File: config.mk
export PLATFORM = ihp-sg13g2
export DESIGN_NAME = fetch_stage
export DESIGN_NICKNAME = d
export VERILOG_FILES = /design/src/rtl/fetch_stage.sv
export SDC_FILE = /design/constraint.sdc
export NUM_CORES = 1
export LEC_CHECK = 0
export BUFFER_PORTS_ARGS = -buffer_cell sg13g2_buf_4
export CELL_PAD_IN_SITES_DETAIL_PLACEMENT = 1
export CELL_PAD_IN_SITES_GLOBAL_PLACEMENT = 2
export CORE_AREA = 30 30 173 247
export DETAILED_ROUTE_END_ITERATION = 8
export DIE_AREA = 0 0 203 277
export HOLD_SLACK_MARGIN = 0.03
export PLACE_DENSITY = 0.91
export SYNTH_ARGS = -nofsm -noshare
export SYNTH_HDL_FRONTEND = slang
export SYNTH_SLANG_ARGS = --single-unit
export TNS_END_PERCENT = 5
File: constraint.sdc
create_clock -name clk -period 2.9 [get_ports clk]
set_input_delay 0.58 -clock clk [delete_from_list [all_inputs] [get_ports clk]]
set_output_delay 0.58 -clock clk [all_outputs]
set_load 0.02 [all_outputs]
File: src/rtl/fetch_stage.sv
// Instruction-fetch stage: owns the PC, drives the ROM read port and
// registers the ROM output into the IF/ID pipeline register. Supports
// stall, flush/redirect, run gating and halting on a stop instruction.
module fetch_stage #(
  parameter logic [31:0] RESET_PC  = 32'h00000000,
  parameter logic [31:0] NOP_INST  = 32'h00000013,
  parameter logic [31:0] HALT_INST = 32'h00000073
) (
  input  logic        clk,
  input  logic        rst,
  input  logic        fetch_enable,
  input  logic        stall,
  input  logic        flush,
  input  logic [31:0] redirect_pc,
  output logic [31:0] rom_addr,
  output logic        rom_read_enable,
  input  logic [31:0] rom_inst,
  output logic [31:0] if_id_pc,
  output logic [31:0] if_id_inst,
  output logic        if_id_valid,
  output logic        halted,
  output logic [31:0] fetch_count
);

  typedef enum logic [1:0] {
    IDLE,
    RUN,
    HALTED
  } state_t;

  state_t      state;
  state_t      state_next;
  logic [31:0] pc;
  logic [31:0] pc_next;
  logic [31:0] if_id_pc_next;
  logic [31:0] if_id_inst_next;
  logic        if_id_valid_next;
  logic [31:0] fetch_count_next;

  // The ROM sees the PC directly; it is only read while actively fetching.
  assign rom_addr        = pc;
  assign rom_read_enable = (state == RUN);
  assign halted          = (state == HALTED);

  // Next-state logic: flush beats stall, stall freezes everything, and
  // otherwise each state decides whether to fetch or insert a bubble.
  always_comb begin
    state_next       = state;
    pc_next          = pc;
    if_id_pc_next    = if_id_pc;
    if_id_inst_next  = if_id_inst;
    if_id_valid_next = if_id_valid;
    fetch_count_next = fetch_count;

    if (flush) begin
      pc_next          = {redirect_pc[31:2], 2'b00};
      if_id_pc_next    = 32'h0;
      if_id_inst_next  = NOP_INST;
      if_id_valid_next = 1'b0;
      if (state == HALTED) begin
        state_next = RUN;
      end
    end else if (!stall) begin
      case (state)
        RUN: begin
          if (!fetch_enable) begin
            state_next       = IDLE;
            if_id_pc_next    = 32'h0;
            if_id_inst_next  = NOP_INST;
            if_id_valid_next = 1'b0;
          end else begin
            if_id_pc_next    = pc;
            if_id_inst_next  = rom_inst;
            if_id_valid_next = 1'b1;
            fetch_count_next = fetch_count + 32'd1;
            if (rom_inst == HALT_INST) begin
              state_next = HALTED;
            end else begin
              pc_next = pc + 32'd4;
            end
          end
        end
        IDLE: begin
          if_id_pc_next    = 32'h0;
          if_id_inst_next  = NOP_INST;
          if_id_valid_next = 1'b0;
          if (fetch_enable) begin
            state_next = RUN;
          end
        end
        HALTED: begin
          if_id_pc_next    = 32'h0;
          if_id_inst_next  = NOP_INST;
          if_id_valid_next = 1'b0;
        end
        default: begin
          state_next = IDLE;
        end
      endcase
    end
  end

  // State, PC, pipeline register and counter update; reset wins over all.
  always_ff @(posedge clk) begin
    if (rst) begin
      state       <= IDLE;
      pc          <= RESET_PC;
      if_id_pc    <= 32'h0;
      if_id_inst  <= NOP_INST;
      if_id_valid <= 1'b0;
      fetch_count <= 32'h0;
    end else begin
      state       <= state_next;
      pc          <= pc_next;
      if_id_pc    <= if_id_pc_next;
      if_id_inst  <= if_id_inst_next;
      if_id_valid <= if_id_valid_next;
      fetch_count <= fetch_count_next;
    end
  end

endmodule

File: ihp-sg13g2_excerpts/config.mk
# Excerpt of ihp-sg13g2/config.mk
# A value set with ?= is a default, which the design's own settings replace.
export DONT_USE_CELLS += \
sg13g2_lgcp_1 \
sg13g2_sighold \
sg13g2_slgcp_1 \
sg13g2_dfrbp_2
export IO_PLACER_V ?= Metal2
export IO_PLACER_H ?= Metal3
export CORE_MARGIN ?= 17.5
export PLACE_DENSITY ?= 0.65
export MIN_ROUTING_LAYER    ?= Metal2
export MAX_ROUTING_LAYER    ?= Metal5
File: ihp-sg13g2_excerpts/tech.lef
# Excerpt of ihp-sg13g2/lef/sg13g2_tech.lef
LAYER Metal2
  TYPE ROUTING ;
  DIRECTION VERTICAL ;
  PITCH 0.48 ;
  WIDTH 0.20 ;
END Metal2
LAYER Metal3
  TYPE ROUTING ;
  DIRECTION HORIZONTAL ;
  PITCH 0.42 ;
  WIDTH 0.20 ;
END Metal3
LAYER Metal4
  TYPE ROUTING ;
  DIRECTION VERTICAL ;
  PITCH 0.48 ;
  WIDTH 0.20 ;
END Metal4
LAYER Metal5
  TYPE ROUTING ;
  DIRECTION HORIZONTAL ;
  PITCH 0.42 ;
  WIDTH 0.20 ;
END Metal5
# Excerpt of ihp-sg13g2/lef/sg13g2_stdcell.lef
SITE CoreSite
  CLASS CORE ;
  SIZE 0.48 BY 3.78 ;
END CoreSite
File: ihp-sg13g2_excerpts/setRC.tcl
# Excerpt of ihp-sg13g2/setRC.tcl
# kohm/um and pF/um, for estimates until the routed wires are extracted.
set_layer_rc -layer Metal2 -resistance 2.53519E-03 -capacitance 1.69121E-04
set_layer_rc -layer Metal3 -resistance 1.54329E-03 -capacitance 1.82832E-04
set_layer_rc -layer Metal4 -resistance 6.31424E-04 -capacitance 1.66454E-04
set_layer_rc -layer Metal5 -resistance 6.84051E-04 -capacitance 8.57431E-05
set_wire_rc -signal -resistance 2.07259E-03 -capacitance 1.73072E-04
set_wire_rc -clock -resistance 2.48603E-03 -capacitance 1.44812E-04
File: ihp-sg13g2_excerpts/cells.lib
/* An excerpt, not the whole library; the values are those that the flow read. Cells: for some kinds
   of gate, the type with the most instances after synthesis of run 1. Some cells of the worst setup
   path after synthesis of run 1 are included. Some of that path's arcs have their delay table, with
   only the index points near the path's slews and loads. Where several tables fit an arc's edges,
   the slowest sets its delay; tables that set no delay on this path are left out. The other tables
   are samples, cut to their first index points. Everything else is left out. */
/* ihp-sg13g2/lib/sg13g2_stdcell_typ_1p20V_25C.lib */
library (sg13g2_stdcell_typ_1p20V_25C) {
  delay_model : table_lookup;
  capacitive_load_unit (1,pf);
  leakage_power_unit : "1pW";
  time_unit : "1ns";
  voltage_unit : "1V";
  nom_temperature : 25;
  nom_voltage : 1.2;
  operating_conditions (sg13g2_stdcell_typ_1p20V_25C) {
    process : 1;
    temperature : 25;
    voltage : 1.2;
  }
  power_lut_template (POWER_7x7ds1) {
    variable_1 : input_transition_time;
    variable_2 : total_output_net_capacitance;
  }
  lu_table_template (TIMING_DELAY_7x7ds1) {
    variable_1 : input_net_transition;
    variable_2 : total_output_net_capacitance;
  }
  power_lut_template (passive_POWER_7x1ds1) {
    variable_1 : input_transition_time;
  }
  cell (sg13g2_a22oi_1) {
    area : 10.8486;
    cell_leakage_power : 138.865;
    pin (Y) {
      direction : "output";
      function : "!((A1*A2)+(B1*B2))";
    }
    pin (A1) {
      direction : "input";
      capacitance : 0.00310361;
    }
    pin (A2) {
      direction : "input";
      capacitance : 0.00309569;
    }
    pin (B1) {
      direction : "input";
      capacitance : 0.00303787;
    }
    pin (B2) {
      direction : "input";
      capacitance : 0.00301539;
    }
  }
  cell (sg13g2_buf_1) {
    area : 7.2576;
    cell_leakage_power : 110.317;
    pin (X) {
      direction : "output";
      function : "A";
    }
    pin (A) {
      direction : "input";
      capacitance : 0.00226339;
    }
  }
  cell (sg13g2_buf_4) {
    area : 14.5152;
    pin (X) {
      direction : "output";
      function : "A";
      timing () {
        related_pin : "A";
        timing_sense : positive_unate;
        timing_type : combinational;
        cell_fall (TIMING_DELAY_7x7ds1) {
          index_1 ("0.0186, 0.0966");
          index_2 ("0.001, 0.0936");
          values ( \
            "0.0624446, 0.126646", \
            "0.0998451, 0.165055" \
          );
        }
      }
    }
    pin (A) {
      direction : "input";
      capacitance : 0.00370215;
    }
  }
  cell (sg13g2_dfrbpq_1) {
    area : 48.9888;
    cell_leakage_power : 510.516;
    pin (Q) {
      direction : "output";
      function : "IQ";
    }
    pin (CLK) {
      direction : "input";
      capacitance : 0.00276968;
      internal_power () {
        rise_power (passive_POWER_7x1ds1) {
          index_1 ("0.0186, 0.0966, 0.174");
          values ( \
            "0.0110468, 0.0106605, 0.0106869" \
          );
        }
      }
    }
    pin (D) {
      direction : "input";
      capacitance : 0.00141962;
    }
    pin (RESET_B) {
      direction : "input";
      capacitance : 0.00508666;
    }
    ff (IQ,IQN) {
      clear : "RESET_B'";
      clocked_on : "CLK";
      next_state : "D";
    }
  }
  cell (sg13g2_nand4_1) {
    area : 10.8864;
    pin (Y) {
      direction : "output";
      function : "!(A*B*C*D)";
      timing () {
        related_pin : "D";
        timing_sense : negative_unate;
        timing_type : combinational;
        cell_fall (TIMING_DELAY_7x7ds1) {
          index_1 ("0.0186, 0.0966");
          index_2 ("0.001, 0.0234, 0.039");
          values ( \
            "0.0829563, 0.26089, 0.383439", \
            "0.108794, 0.289985, 0.412895" \
          );
        }
      }
    }
    pin (A) {
      direction : "input";
      capacitance : 0.00287103;
    }
    pin (B) {
      direction : "input";
      capacitance : 0.00301034;
    }
    pin (C) {
      direction : "input";
      capacitance : 0.00302907;
    }
    pin (D) {
      direction : "input";
      capacitance : 0.00299934;
    }
  }
  cell (sg13g2_nor2_1) {
    area : 7.2576;
    cell_leakage_power : 82.9235;
    pin (Y) {
      direction : "output";
      function : "!(A+B)";
      internal_power () {
        related_pin : "B";
        rise_power (POWER_7x7ds1) {
          index_1 ("0.0186, 0.0966, 0.174");
          index_2 ("0.001, 0.0234");
          values ( \
            "0.00214703, 0.00254861", \
            "0.00206685, 0.00230515", \
            "0.00221496, 0.00228389" \
          );
        }
      }
    }
    pin (A) {
      direction : "input";
      capacitance : 0.00304068;
    }
    pin (B) {
      direction : "input";
      capacitance : 0.00291906;
    }
  }
  cell (sg13g2_nor4_2) {
    area : 21.7728;
    pin (Y) {
      direction : "output";
      function : "!(A+B+C+D)";
      timing () {
        related_pin : "A";
        timing_sense : negative_unate;
        timing_type : combinational;
        cell_rise (TIMING_DELAY_7x7ds1) {
          index_1 ("0.0186, 0.0966");
          index_2 ("0.001, 0.0468");
          values ( \
            "0.111204, 0.386114", \
            "0.13666, 0.41212" \
          );
        }
      }
    }
    pin (A) {
      direction : "input";
      capacitance : 0.00575888;
    }
    pin (B) {
      direction : "input";
      capacitance : 0.00571716;
    }
    pin (C) {
      direction : "input";
      capacitance : 0.00567206;
    }
    pin (D) {
      direction : "input";
      capacitance : 0.00553397;
    }
  }
  cell (sg13g2_o21ai_1) {
    area : 9.072;
    cell_leakage_power : 126.64;
    pin (Y) {
      direction : "output";
      function : "!((A1+A2)*B1)";
    }
    pin (A1) {
      direction : "input";
      capacitance : 0.00337155;
    }
    pin (A2) {
      direction : "input";
      capacitance : 0.0033406;
    }
    pin (B1) {
      direction : "input";
      capacitance : 0.00320963;
    }
  }
  cell (sg13g2_or2_1) {
    area : 9.072;
    pin (X) {
      direction : "output";
      function : "(A+B)";
      timing () {
        related_pin : "A";
        timing_sense : positive_unate;
        timing_type : combinational;
        cell_fall (TIMING_DELAY_7x7ds1) {
          index_1 ("0.0186, 0.0966, 0.174");
          index_2 ("0.001, 0.0234");
          values ( \
            "0.0927283, 0.157376", \
            "0.122088, 0.187558", \
            "0.142595, 0.209748" \
          );
        }
      }
    }
    pin (A) {
      direction : "input";
      capacitance : 0.00246875;
    }
    pin (B) {
      direction : "input";
      capacitance : 0.00229712;
    }
  }
  cell (sg13g2_xor2_1) {
    area : 14.5152;
    pin (X) {
      direction : "output";
      function : "(A^B)";
      timing () {
        related_pin : "B";
        timing_sense : positive_unate;
        timing_type : combinational;
        when : "!A";
        cell_fall (TIMING_DELAY_7x7ds1) {
          index_1 ("0.0966, 0.174, 0.3294");
          index_2 ("0.001, 0.0234");
          values ( \
            "0.112178, 0.174534", \
            "0.133433, 0.197358", \
            "0.163567, 0.230612" \
          );
        }
      }
    }
    pin (A) {
      direction : "input";
      capacitance : 0.00574527;
    }
    pin (B) {
      direction : "input";
      capacitance : 0.00513561;
    }
  }
}
* Word level (Yosys, flattened, before mapping)
Index checks and enable logic that the tools add are counted.
Cells by class: add/subtract/negate cells 2, equal/unequal tests 9, mux-type cells 18, bitwise operators 3, reduce and logical (&&, ||, !) cells 11
Operator list (count):
- two-way mux 32 bit | 7
- one-hot mux 32 bit (2 select lines) | 2
- adder 32 x 1 -> 32 bit (second input constant) | 1
- adder 32 x 3 -> 32 bit (second input constant) | 1
- equality test 32 x 7 -> 1 bit (second input constant) | 1
- two-way mux 2 bit | 6
- AND reduction 4 bit | 3
- one-hot mux 2 bit (3 select lines) | 1
- nonzero test 2 bit | 3
- AND reduction 5 bit | 1
- != test 2 x 1 -> 1 bit (second input constant) | 2
- != test 2 bit (second input constant) | 2
- != test 4 x 3 -> 1 bit (second input constant) | 1
- OR reduction 2 bit | 2
- != test 3 bit (second input constant) | 1
- NOT 1 bit | 3
- equality test 2 x 1 -> 1 bit (second input constant) | 1
- equality test 2 bit (second input constant) | 1
- logical NOT 2 bit | 1
- one-hot mux 1 bit (2 select lines) | 1
- AND reduction 2 bit | 1
- two-way mux 1 bit | 1
Storage, ports and cells: register bits after elaboration 131, bits of input ports 69, output and inout bits 131, logic and storage cells 50

* Depth between registers and ports, before layout
Gate-level depths: netlist of run 1.
depth after elaboration 6, mapped depth 9, depth with buffers taken out 6

* Least setup slack after synthesis of run 1
Ideal clock, no wire load.
kind input to register, start in flush, end reg fetch_count[16], library setup time 0.120 ns, arrival time 1.637 ns, required time 2.780 ns, slack 1.142 ns, cell stages on the path 9, buffers on the path 3, cells stage by stage buf_8 > or2_1 > buf_4 > or4_1 > nor4_2 > buf_8 > nand4_1 > xor2_1 > nor2_2
On the way: cells in the longest elaborated chain, start to end 2
Ends and longest elaborated chain:
- start: declaration | RTL line 13 | input logic flush,
- NOT 1 bit (no line)
- AND reduction 4 bit (no line)
- end signal: assignment | RTL line 118 | fetch_count <= fetch_count_next;
- end: declaration | RTL line 22 | output logic [31:0] fetch_count
No other way between the ends. A chain may end at the register's enable or synchronous reset.

* Final worst setup path of run 1
start in fetch_enable, end reg pc[24] (netlist: rom_addr[24])
On the way: cells in the longest elaborated chain, start to end 2
Ends and longest elaborated chain:
- start: declaration | RTL line 11 | input logic fetch_enable,
- nonzero test 2 bit (no line)
- AND reduction 4 bit (no line)
- end signal: assignment | RTL line 114 | pc <= pc_next;
- end: declaration | RTL line 33 | logic [31:0] pc;
No other way between the ends.

* The excerpt's cells in the synthesized netlist of run 1
Instances and area:
- dfrbpq_1 | count 127, total area 6221.6 sq um
- nor2_1 | count 104, total area 754.8 sq um
- a22oi_1 | count 59, total area 640.1 sq um
- buf_1 | count 47, total area 341.1 sq um
- o21ai_1 | count 33, total area 299.4 sq um
- xor2_1 | count 23, total area 333.8 sq um
- nand4_1 | count 21, total area 228.6 sq um
- nor4_2 | count 3, total area 65.3 sq um
- buf_4 | count 3, total area 43.5 sq um
- or2_1 | count 2, total area 18.1 sq um
- other types (23) | count 215, total area 2209.9 sq um
- all cells | count 637, total area 11156.3 sq um

* Worst setup path after synthesis of run 1, arc by arc
Ideal clock, no wire load.
Start of the path: kind input to register, arrival at the input port 0.5800 ns
Arc by arc:
- buf_8 | arc A to X, transitions fall to fall, slew at the input 0.0000 ns, load 0.0288 pF, cell delay 0.0639 ns, arrival at the output 0.6439 ns
- or2_1 | arc A to X, transitions fall to fall, slew at the input 0.0257 ns, load 0.0036 pF, cell delay 0.1028 ns, arrival at the output 0.7467 ns
- buf_4 | arc A to X, transitions fall to fall, slew at the input 0.0295 ns, load 0.0170 pF, cell delay 0.0788 ns, arrival at the output 0.8255 ns
- or4_1 | arc D to X, transitions fall to fall, slew at the input 0.0284 ns, load 0.0140 pF, cell delay 0.1941 ns, arrival at the output 1.0196 ns
- nor4_2 | arc A to Y, transitions fall to rise, slew at the input 0.0770 ns, load 0.0118 pF, cell delay 0.1952 ns, arrival at the output 1.2149 ns
- buf_8 | arc A to X, transitions rise to rise, slew at the input 0.1676 ns, load 0.0311 pF, cell delay 0.1285 ns, arrival at the output 1.3434 ns
- nand4_1 | arc D to Y, transitions rise to fall, slew at the input 0.0357 ns, load 0.0050 pF, cell delay 0.1209 ns, arrival at the output 1.4644 ns
- xor2_1 | arc B to X, transitions fall to fall, slew at the input 0.1078 ns, load 0.0055 pF, cell delay 0.1277 ns, arrival at the output 1.5921 ns
- nor2_2 | arc B to Y, transitions fall to rise, slew at the input 0.0669 ns, load 0.0014 pF, cell delay 0.0452 ns, arrival at the output 1.6372 ns
At the end point: arrival time 1.6372 ns, required time 2.7797 ns, slack 1.1425 ns

==> results of run 1 <==
## cell families after synthesis
logic type             share of synthesized area
buffers and inverters                     0.0506
XOR/XNOR                                  0.0716
flip-flops                                 0.558
AND/OR/NAND/NOR                            0.202
AO/OA/AOI/OAI                              0.115
multiplexers                             0.00163
other                                    0.00130
## stage by stage
step	power (uW)	cells	cell area, um^2
2_1_floorplan	2550	766	12100
3_3_place_gp	2670	959	14800
3_5_place_dp	2680	959	14800
4_1_cts	4990	1009	16300
5_1_grt	5110	1009	16300
6_report	4960	1009	16300
## Yosys cell counts (all sizes together)
master / instances
a21o: 3
a21oi: 31
a221oi: 2
a22oi: 59
and2: 7
and3: 10
and4: 7
buf: 57
dfrbpq: 127
inv: 16
mux2: 1
nand2: 21
nand2b: 7
nand3: 17
nand3b: 4
nand4: 21
nor2: 105
nor2b: 3
nor3: 29
nor4: 15
o21ai: 33
or2: 2
or3: 2
or4: 1
tiehi: 1
tielo: 1
xnor2: 32
xor2: 23
## sequential cells by signal (all words and copies together), names as in the netlist
name	count
if_id_inst	32
if_id_valid	1
rom_addr	30
state	2
if_id_pc	30
fetch_count	32
## worst max path at each step
stage	to	slack (ns)
after detailed placement	rom_addr[24]$_SDFFE_PP0P_	0.67
after CTS	rom_addr[25]$_SDFFE_PP0P_	1.03
final	rom_addr[24]$_SDFFE_PP0P_	0.98
after global placement	rom_addr[24]$_SDFFE_PP0P_	0.70
after floorplan	fetch_count[16]$_SDFFE_PP0P_	1.14
after global routing	rom_addr[28]$_SDFFE_PP0P_	0.90
## final cells by class
class / count / area [um^2] / share of cell area
sequential: 127 / 6220 / 0.381
clock inverter: 1 / 5.44 / 0.000333
timing repair buffer: 250 / 3220 / 0.197
clock buffer: 49 / 1500 / 0.0920
inverter: 16 / 87.1 / 0.00533
tie: 131 / 951 / 0.0582
multi-input combinational: 435 / 4360 / 0.267
## placed cells by master, fill, tap and decap left out, types with 29 or more instances in the layout
cell,instances
nor2_1,104
buf_1,55
xnor2_1,32
buf_4,193
tiehi,127
a21oi_1,31
o21ai_1,33
nor3_1,29
a22oi_1,59
buf_8,33
dfrbpq_1,127
## per-layer routing
| metal | wire [um] | vias to the layer above |
|---|---|---|
| Metal2 | 18300 | 2506 |
| Metal3 | 12000 | 53 |
| Metal5 | 0 | - |
| Metal1 | - | 2945 |
| Metal4 | 376 | 0 |
## critical path, stage by stage
cell	delay, ns
buf_4	0.07
nand3b_1	0.17
buf_1	0.18
nor3_1	0.16
nand4_1	0.51
nor4_1	0.25
xnor2_1	0.14
a21oi_1	0.08
## power by group through the flow
| stage | Clock [uW] | Sequential (uW) | Combinational, uW |
|---|---|---|---|
| 2_1_floorplan | 0 | 2460 | 92.2 |
| 3_3_place_gp | 0 | 2450 | 222 |
| 3_5_place_dp | 0 | 2450 | 224 |
| 4_1_cts | 2330 | 2440 | 225 |
| 5_1_grt | 2420 | 2440 | 250 |
| 6_report | 2300 | 2430 | 225 |
==> summary.txt, run 1 <==
Pwr
  • Switching Share: 0.166
  • Pwr Density: 304 nW/um^2
  • Comb power frac: 0.045
  • Switching Power: 824 uW
  • LEAKAGE: 0.922 uW
  • Peak supply drop: 11.4 mV
  • Sequential power share: 0.491
  • Clock power share: 0.464
  • Internal: 4140 uW

CTS
  • Worst skew pair latency: 0.36 ns
  • CTS tree: done
  • # H-tree levels: 5
  • CTS clk-pin slew, worst paths: 0.02 ns
  • Post-CTS Hold Fix Bufs: 0
  • Postcts setup bufs: 0
  • CTS Buffer Depth: 3
  • # clock sinks: 127
  • Root Driver: buf_8
  • Cts repair resizes: 0
  • Number of buffers created by CTS: 49

STA
  • Max-fanout violation count: 1
  • RSZ-0062 raised after global routing: no
  • Post-route setup slack: 0.983 ns
  • Slew Viols, Final: 0
  • FMAX: 522 MHz
  • Endpoints failing setup: 0
  • Clock Skew: 0.00525 ns
  • Crit path time final: 1.92 ns
  • Tcrit/Tclk final: 0.661
  • Worst Tran Pin Value: 0.565 ns
  • Min Hold Slack: 0.316 ns
  • Max_slew headroom: 0.775
  • Total negative slack: 0 ns
  • Final Hold Vio Count: 0

Die
  • Initial core utilization: 0.363
  • Die area: 56200 um^2
  • Io pins: 200
  • Tapcell count: 0
  • Num rows: 57
  • Core ar.: 30700 um^2
  • Die X: 203 um
  • Die H: 277 um

Critical path
  • Crit end category: register
  • Crit. Startpoint: fetch_enable
  • R2r worst-path depth: 7
  • Reg-to-Reg End: rom_addr[24]$_SDFFE_PP0P_
  • Crit Path Category: primary input to register
  • CP Data Required Time: 3.13 ns
  • Worst reg-to-reg setup slack: 1.01 ns
  • CP Launch Type: primary input
  • CP arrival: 2.15 ns
  • Worst R2R Start: state[0]$_SDFFE_PP0P_
  • Crit path max fanout: 8

Hold path
  • Hold_sp: if_id_valid$_SDFFE_PP0P_
  • Hold EP: if_id_valid$_SDFFE_PP0P_
  • Worst Hold Depth: 2
  • HP Class: register to register

Synth
  • Distinct cells, synth: 33
  • Mapped Area: 11200 um^2
  • YS warnings: 1
  • Sequential area share after synthesis: 0.558
  • Cells after Synth: 637
  • Cell taking the most area after synthesis: dfrbpq_1
  • Synth top area cells: dfrbpq_1 (56%), nor2_1 (6.8%), a22oi_1 (5.7%)
  • Yosys top cell area share: 0.558
  • Avg Inst Size Synth: 17.5 um^2
  • Flops & latches, synth: 127

Layout
  • Final nets: 1079
  • # fillers: 2053
  • Ant. Diodes: 0
  • Final Util: 0.532
  • Layout cell share with drive strength beyond 1: 0.246
  • P&R area growth vs syn: 46.5%

Route
  • DRT Pass-1 Iters: 4
  • DRT Wirelength: 30.7 mm
  • Iter 0 DRT Violations: 214
  • Routed vias: 5504
  • # DRC: 0
  • Avg WL per Cell: 30.5 um
  • Post-route ant nets: 0
  • Vias per cell: 5.45

Global route
  • Initial antenna violation count: 0
  • Largest net degree at the start of global routing: 17
  • First-pass GRT wire length: 45.3 mm
  • Metal3 Use GR: 0.101
  • Gr usage total: 0.0724
  • GRT busiest layer: Metal2
  • GRT Metal2 Usage: 0.200
  • Vias in the first global route: 5925
  • Metal4 track demand over resource: 0
  • Grt ovf: 0

Placed design
  • Routability congestion estimate: 0.541
  • I/O Buffers: 193
  • Pre-CTS setup slack: 0.670 ns
  • Post-DP HPWL: 24.8 mm

Status
  • Status: finished with violations
  • Failing checks: max-fanout violations

Flow run
  • Max Cap Viol: 0
Note: power is estimated with default switching activity, not from simulation.
==> run 2, diff against run 1 <==
--- a/config.mk
+++ b/config.mk
@@ -8,11 +8,11 @@
 export BUFFER_PORTS_ARGS = -buffer_cell sg13g2_buf_4
 export CELL_PAD_IN_SITES_DETAIL_PLACEMENT = 1
 export CELL_PAD_IN_SITES_GLOBAL_PLACEMENT = 2
-export CORE_AREA = 30 30 173 247
+export CORE_AREA = 30 30 186 267
 export DETAILED_ROUTE_END_ITERATION = 8
-export DIE_AREA = 0 0 203 277
+export DIE_AREA = 0 0 216 297
 export HOLD_SLACK_MARGIN = 0.03
-export PLACE_DENSITY = 0.91
+export PLACE_DENSITY = 0.82
 export SYNTH_ARGS = -nofsm -noshare
 export SYNTH_HDL_FRONTEND = slang
 export SYNTH_SLANG_ARGS = --single-unit
==> constraint.sdc (replaced) <==
create_clock -name clk -period 1.7 [get_ports clk]
set_input_delay 0.34 -clock clk [delete_from_list [all_inputs] [get_ports clk]]
set_output_delay 0.34 -clock clk [all_outputs]
set_load 0.02 [all_outputs]
==> run 2 against run 1 <==
Net effect:
- the flow still finishes with violations (max-fanout violations)
- register-to-register slack worse by 0.89 ns
- wire length is 6.3% higher
- first-iteration DRC count is 11% higher
- highest routed layer unchanged
- total power is 71% higher
- largest cell class unchanged
- clock skew hardly changed
- final area is 2.0% higher
- sequential share of layout area is 0.75 points lower
- sequential cell count stayed put
- final cell count is 2.8% higher
- critical path depth is 1 lower
==> summary.txt, run 2 (synthesized netlist as in run 1, its figures left out) <==
CTS
  • # H-tree levels: 5 (unchanged)
  • Number of buffers created by CTS: 49 (unchanged)
  • Root Driver: buf_8
  • Postcts setup bufs: 0 (unchanged)
  • Worst skew pair latency: 0.37 ns (about the same)
  • CTS clk-pin slew, worst paths: 0.02 ns (about the same)
  • CTS Buffer Depth: 3 (unchanged)
  • # clock sinks: 127 (unchanged)
  • CTS tree: done

STA
  • Worst Tran Pin Value: 0.349 ns (-0.216 ns)
  • Max_slew headroom: 0.861 (+0.0861)
  • Crit path time final: 1.58 ns
  • Slew Viols, Final: 0 (unchanged)
  • Min Hold Slack: 0.128 ns (-0.188 ns)
  • Tcrit/Tclk final: 0.929
  • Endpoints failing setup: 0 (unchanged)
  • Total negative slack: 0 ns (unchanged)
  • RSZ-0062 raised after global routing: no
  • Max-fanout violation count: 1 (unchanged)
  • Final Hold Vio Count: 0 (unchanged)
  • Clock Skew: 0.00490 ns (-0.000347 ns)
  • FMAX: 633 MHz

Global route
  • Largest net degree at the start of global routing: 17 (unchanged)
  • First-pass GRT wire length: 47.7 mm (+5.1%)
  • Gr usage total: 0.0673 (-0.00507)
  • Initial antenna violation count: 0 (unchanged)
  • Grt ovf: 0 (unchanged)
  • Vias in the first global route: 5993 (+1.1%)

Die
  • Core ar.: 36400 um^2 (+19%)
  • Die H: 297 um (+7.2%)
  • Die X: 216 um (+6.4%)
  • Die area: 64200 um^2 (+14%)
  • Initial core utilization: 0.306 (-0.0571)
  • Io pins: 200 (unchanged)
  • Tapcell count: 0 (unchanged)
  • Num rows: 62 (+8.8%)

Layout
  • # fillers: 2497 (+22%)
  • Fin cells: 1037 (+2.8%)
  • Layout cell share with drive strength beyond 1: 0.254 (+0.00783)
  • Final nets: 1107 (+2.6%)
  • Ant. Diodes: 0 (unchanged)
  • P&R area growth vs syn: 49.4%
  • Commonest non-fill, non-tap cell in the layout: buf_4
  • Commonest non-fill, non-tap cells in the layout: buf_4 (195), dfrbpq_1 (127), tiehi (127), nor2_1 (104), buf_1 (68)
  • Top Registers: fetch_count: 32 flops, if_id_inst: 32 flops

Route
  • DRT Wirelength: 32.7 mm (+6.3%)
  • Vias per cell: 5.35 (-1.9%)
  • DRT Pass-1 Iters: 4 (unchanged)
  • Iter 0 DRT Violations: 237 (+11%)
  • Routed vias: 5547 (+0.78%)
  • Post-route ant nets: 0 (unchanged)
  • # DRC: 0 (unchanged)
  • Avg WL per Cell: 31.5 um (+3.4%)

Critical path
  • CP Launch Type: register
  • CP arrival: 1.82 ns (-0.33 ns)
  • Crit Path Category: register to register
  • Crit end category: register
  • CP Data Required Time: 1.94 ns (-1.19 ns)
  • Crit path max fanout: 8 (unchanged)

Pwr
  • Total power after layout: 8480 uW (+71%)
  • Peak supply drop: 4.51 mV (-60%)
  • LEAKAGE: 1.27 uW (+37%)
  • Pwr Density: 508 nW/um^2 (+67%)

Placed design
  • I/O Buffers: 193 (unchanged)
  • Placed Cells incl. Taps: 987 (+2.9%)
  • Routability congestion estimate: 0.537 (-0.85%)
  • Post-DP HPWL: 26.3 mm (+6.3%)

Hold path
  • HP Class: primary input to register

Flow run
  • Max Cap Viol: 0 (unchanged)

Status
  • Failing checks: max-fanout violations
  • Status: finished with violations
run 2: cell count changes in the layout (fill, tap and decap cells not counted):
cell / delta
buf_8: +6
buf_1: +13
buf_4: +2
buf_2: +7
run 2: routing by layer:
| metal | part of all wire | vias to the layer above | wire length [um] | track usage |
|---|---|---|---|---|
| Metal1 | - | 3003 | - | - |
| Metal2 | 0.59 | 2514 | 19400 | 0.184 |
| Metal3 | 0.40 | 30 | 13100 | 0.0953 |
| Metal4 | 0.0082 | 0 | 267 | 0 |
| Metal5 | 0 | - | 0 | 0 |
run 2: what timing repair did:
| action | in CTS | in global routing |
|---|---|---|
| resized for setup | 0 | 1 |
| endpoints found under the setup margin | 0 | 6 |
| hold buffers | 0 | 0 |
run 2: worst max-delay path, cell delays in order (launching register included):
cell and delay [ns]:
dfrbpq_1 0.24, and4_1 0.26, and4_1 0.21, nand4_1 0.22, buf_2 0.18, nor3_1 0.12
xnor2_1 0.12, a21oi_1 0.10
run 2: area by class of cell:
type	count	area (um^2)	share of cell area
Clock buffer	49	1500	0.0902
Clock inverter	1	5.44	0.000326
Sequential cell	127	6220	0.373
Multi-Input combinational cell	435	4360	0.261
Tie cell	131	951	0.0570
Timing Repair Buffer	278	3550	0.213
Inverter	16	87.1	0.00522
run 2: path summary, 6_finish.rpt:
kind / start / to / slack [ns] / cells after the start
max: rom_addr[12]$_SDFFE_PP0P_ / rom_addr[28]$_SDFFE_PP0P_ / 0.12 / 7
min: rst / fetch_count[27]$_SDFFE_PP0P_ / 0.13 / 2
max reg2reg: rom_addr[12]$_SDFFE_PP0P_ / rom_addr[28]$_SDFFE_PP0P_ / 0.12 / 7
min reg2reg: if_id_valid$_SDFFE_PP0P_ / if_id_valid$_SDFFE_PP0P_ / 0.31 / 2
run 2: per-stage QoR:
step / area (um^2) / util / worst slack, ns
after floorplan: 12100 / - / 0.182
after global placement: 15200 / 0.416 / -0.0930
after detailed placement: 15200 / 0.416 / -0.100
after CTS: 16700 / 0.457 / 0.110
after global routing: 16700 / 0.457 / 0.00259
final: 16700 / 0.457 / 0.120
run 2: report_power, final:
part           total, uW  switching (uW)  internal, uW
Sequential          4150            45.9          4100
Combinational        407             227           180
Clock               3920            1130          2790
Total               8480            1410          7070
==> run 3, diff against run 2 <==
--- a/config.mk
+++ b/config.mk
@@ -8,9 +8,9 @@
 export BUFFER_PORTS_ARGS = -buffer_cell sg13g2_buf_4
 export CELL_PAD_IN_SITES_DETAIL_PLACEMENT = 1
 export CELL_PAD_IN_SITES_GLOBAL_PLACEMENT = 2
-export CORE_AREA = 30 30 186 267
+export CORE_AREA = 20 20 176 257
 export DETAILED_ROUTE_END_ITERATION = 8
-export DIE_AREA = 0 0 216 297
+export DIE_AREA = 0 0 196 277
 export HOLD_SLACK_MARGIN = 0.03
 export PLACE_DENSITY = 0.82
 export SYNTH_ARGS = -nofsm -noshare
==> run 3 against run 2 <==
Net effect:
- the flow still finishes with violations (max-fanout violations)
- global-route usage rose by 0.72 points
- non-clock buffer count down 4
- final area fell by 0.23%
- final cell count shrank 0.39%
- register-to-register slack improved by 0.03 ns
- wire length is 7.8% lower
- critical endpoint is now rom_addr[29]$_SDFFE_PP0P_
- largest cell class unchanged
- count of clock-buffer cells in the layout unchanged
==> summary.txt, run 3 (synthesized netlist as in run 1, its figures left out) <==
STA
  • FMAX: 644 MHz (+1.8%)
  • Final Hold Vio Count: 0 (unchanged)
  • Max_slew headroom: 0.888 (+0.0277)
  • Crit path time final: 1.55 ns (-0.0283 ns)
  • Worst Tran Pin Value: 0.280 ns (-0.0695 ns)
  • Tcrit/Tclk final: 0.913 (-0.0166)
  • Slew Viols, Final: 0 (unchanged)
  • Clock Skew: 0.00733 ns (+0.00243 ns)
  • RSZ-0062 raised after global routing: no
  • Endpoints failing setup: 0 (unchanged)
  • Max-fanout violation count: 1 (unchanged)

Pwr
  • Switching Share: 0.164 (-0.00198)
  • Comb power frac: 0.049 (about the same)
  • Internal: 7070 uW (about the same)
  • LEAKAGE: 1.23 uW (-2.9%)
  • Switching Power: 1390 uW (-1.4%)
  • Total power after layout: 8460 uW (-0.17%)
  • Pwr Density: 509 nW/um^2 (about the same)
  • Clock power share: 0.461 (-0.002)
  • Sequential power share: 0.490 (about the same)
  • Peak supply drop: 4.35 mV (-3.6%)

Global route
  • First-pass GRT wire length: 45.1 mm (-5.5%)
  • Grt ovf: 0 (unchanged)
  • Largest net degree at the start of global routing: 17 (unchanged)
  • Vias in the first global route: 6038 (+0.75%)
  • Gr usage total: 0.0745 (+0.00719)
  • Initial antenna violation count: 0 (unchanged)

CTS
  • # H-tree levels: 5 (unchanged)
  • CTS Buffer Depth: 3 (unchanged)
  • Post-CTS Hold Fix Bufs: 0 (unchanged)
  • # clock sinks: 127 (unchanged)
  • Worst skew pair latency: 0.37 ns (about the same)
  • CTS tree: done
  • CTS clk-pin slew, worst paths: 0.02 ns (about the same)
  • Root Driver: buf_8
  • Number of buffers created by CTS: 49 (unchanged)
  • Postcts setup bufs: 0 (unchanged)

Critical path
  • Crit end category: register
  • CP Launch Type: register
  • CP Data Required Time: 1.95 ns (about the same)
  • Slowest cell on the critical path: dfrbpq_1
  • CP Cell Sequence: and4_2 > and4_1 > nand4_1 > buf_1 > nor3_1 > xnor2_1 > a21oi_1
  • Bufs and invs on worst path: 1 (unchanged)
  • Crit Path Category: register to register
  • CP arrival: 1.80 ns (-0.02 ns)
  • Top Family by Delay on Critical Path: simple AND/OR/NAND/NOR gates
  • CP max stage delay: 0.26 ns (about the same)
  • Crit path max fanout: 8 (unchanged)

Layout
  • Commonest non-fill, non-tap cells in the layout: buf_4 (195), dfrbpq_1 (127), tiehi (127), nor2_1 (104), a22oi_1 (59)
  • P&R area growth vs syn: 49.1%
  • # fillers: 2464 (-1.3%)
  • Fin area: 16600 um^2 (-0.23%)
  • Ant. Diodes: 0 (unchanged)
  • Layout cell share with drive strength beyond 1: 0.262 (+0.00873)
  • Top Registers: fetch_count: 32 flops, if_id_inst: 32 flops
  • Commonest non-fill, non-tap cell in the layout: buf_4
  • Final nets: 1103 (-0.36%)

Placed design
  • Post-DP HPWL: 24.0 mm (-8.8%)
  • I/O Buffers: 193 (unchanged)
  • Routability congestion estimate: 0.534 (-0.50%)
  • Placed cell areas: 15100 um^2 (-0.30%)

Die
  • Num rows: 61 (-1.6%)
  • Tapcell count: 0 (unchanged)
  • Core ar.: 35900 um^2 (-1.6%)
  • Die area: 54300 um^2 (-15%)
  • Die H: 277 um (-6.7%)
  • Io pins: 200 (unchanged)
  • Die X: 196 um (-9.3%)
  • Initial core utilization: 0.311 (+0.00502)

Status
  • Failing checks: max-fanout violations
  • Status: finished with violations

Route
  • Vias per cell: 5.50 (+2.8%)
  • Post-route ant nets: 0 (unchanged)
  • Avg WL per Cell: 29.2 um (-7.4%)
  • Iter 0 DRT Violations: 272 (+15%)
  • DRT Pass-1 Iters: 4 (unchanged)
  • Routed vias: 5681 (+2.4%)
  • DRT Wirelength: 30.1 mm (-7.8%)
  • # DRC: 0 (unchanged)

Hold path
  • HP Class: primary input to register

Flow run
  • Max Cap Viol: 0 (unchanged)
[run 3: cell types whose count changed in the layout (fill, tap and decap cells not counted)]
cell | previous run | this run
buf_2 | 9 | 17
nor3_2 | 0 | 1
nor3_1 | 29 | 28
buf_1 | 68 | 58
and4_2 | 0 | 1
and4_1 | 7 | 6
buf_8 | 39 | 37
[run 3: tightest hold or removal path, cell delays in order]
cell,delay (ns)
buf_4,0.06
nor2_1,0.05
nor3_1,0.04
[run 3: per-layer routing]
layer	vias to the layer above	routed length, um	part of all wire	global-route usage
Metal1	3006	-	-	-
Metal2	2611	16800	0.56	0.194
Metal3	62	12900	0.43	0.113
Metal4	2	396	0.013	0.000732
Metal5	-	2	0.000066	0
[run 3: area by class of cell]
type / instances / area [um^2] / share of cell area
tie cells: 131 / 951 / 0.0571
flip-flops and latches: 127 / 6220 / 0.374
inverters: 16 / 87.1 / 0.00524
clock buffers: 49 / 1500 / 0.0904
clock inverters: 1 / 5.44 / 0.000327
multi-input cells: 435 / 4370 / 0.263
repair buffers: 274 / 3500 / 0.210
[run 3: metrics by stage]
stage / std cells / setup TNS [ns] / utilization / setup WS [ns] / hold slack, ns
4_1_cts: 1033 / 0 / 0.464 / 0.0663 / 0.124
2_1_floorplan: 766 / 0 / - / 0.182 / 0.327
3_3_place_gp: 983 / -0.0661 / 0.422 / -0.0299 / 0.293
5_1_grt: 1033 / 0 / 0.464 / 0.0197 / 0.112
6_report: 1033 / 0 / 0.464 / 0.148 / 0.152
3_5_place_dp: 983 / -0.0393 / 0.422 / -0.0235 / 0.302
[run 3: what timing repair did]
action,4_1_cts,5_1_grt
endpoints found under the hold margin,0,0
endpoints found under the setup margin,0,1
gates resized for setup,0,2
[run 3: worst paths after layout]
| check | slack, ns | end | startpoint | cells after the start |
|---|---|---|---|---|
| setup reg to reg | 0.15 | rom_addr[29]$_SDFFE_PP0P_ | rom_addr[10]$_SDFFE_PP0P_ | 7 |
| hold / removal | 0.15 | rom_addr[22]$_SDFFE_PP0P_ | redirect_pc[22] | 3 |
| setup / recovery | 0.15 | rom_addr[29]$_SDFFE_PP0P_ | rom_addr[10]$_SDFFE_PP0P_ | 7 |
| hold reg to reg | 0.31 | if_id_valid$_SDFFE_PP0P_ | if_id_valid$_SDFFE_PP0P_ | 2 |
[run 3: power by group through the flow]
stage | logic, uW | clock network (uW) | registers [uW]
floorplan | 157 | 0 | 4190
global placement | 409 | 0 | 4180
detailed placement | 410 | 0 | 4180
CTS | 413 | 3970 | 4150
global route | 454 | 4130 | 4150
finish | 411 | 3900 | 4150
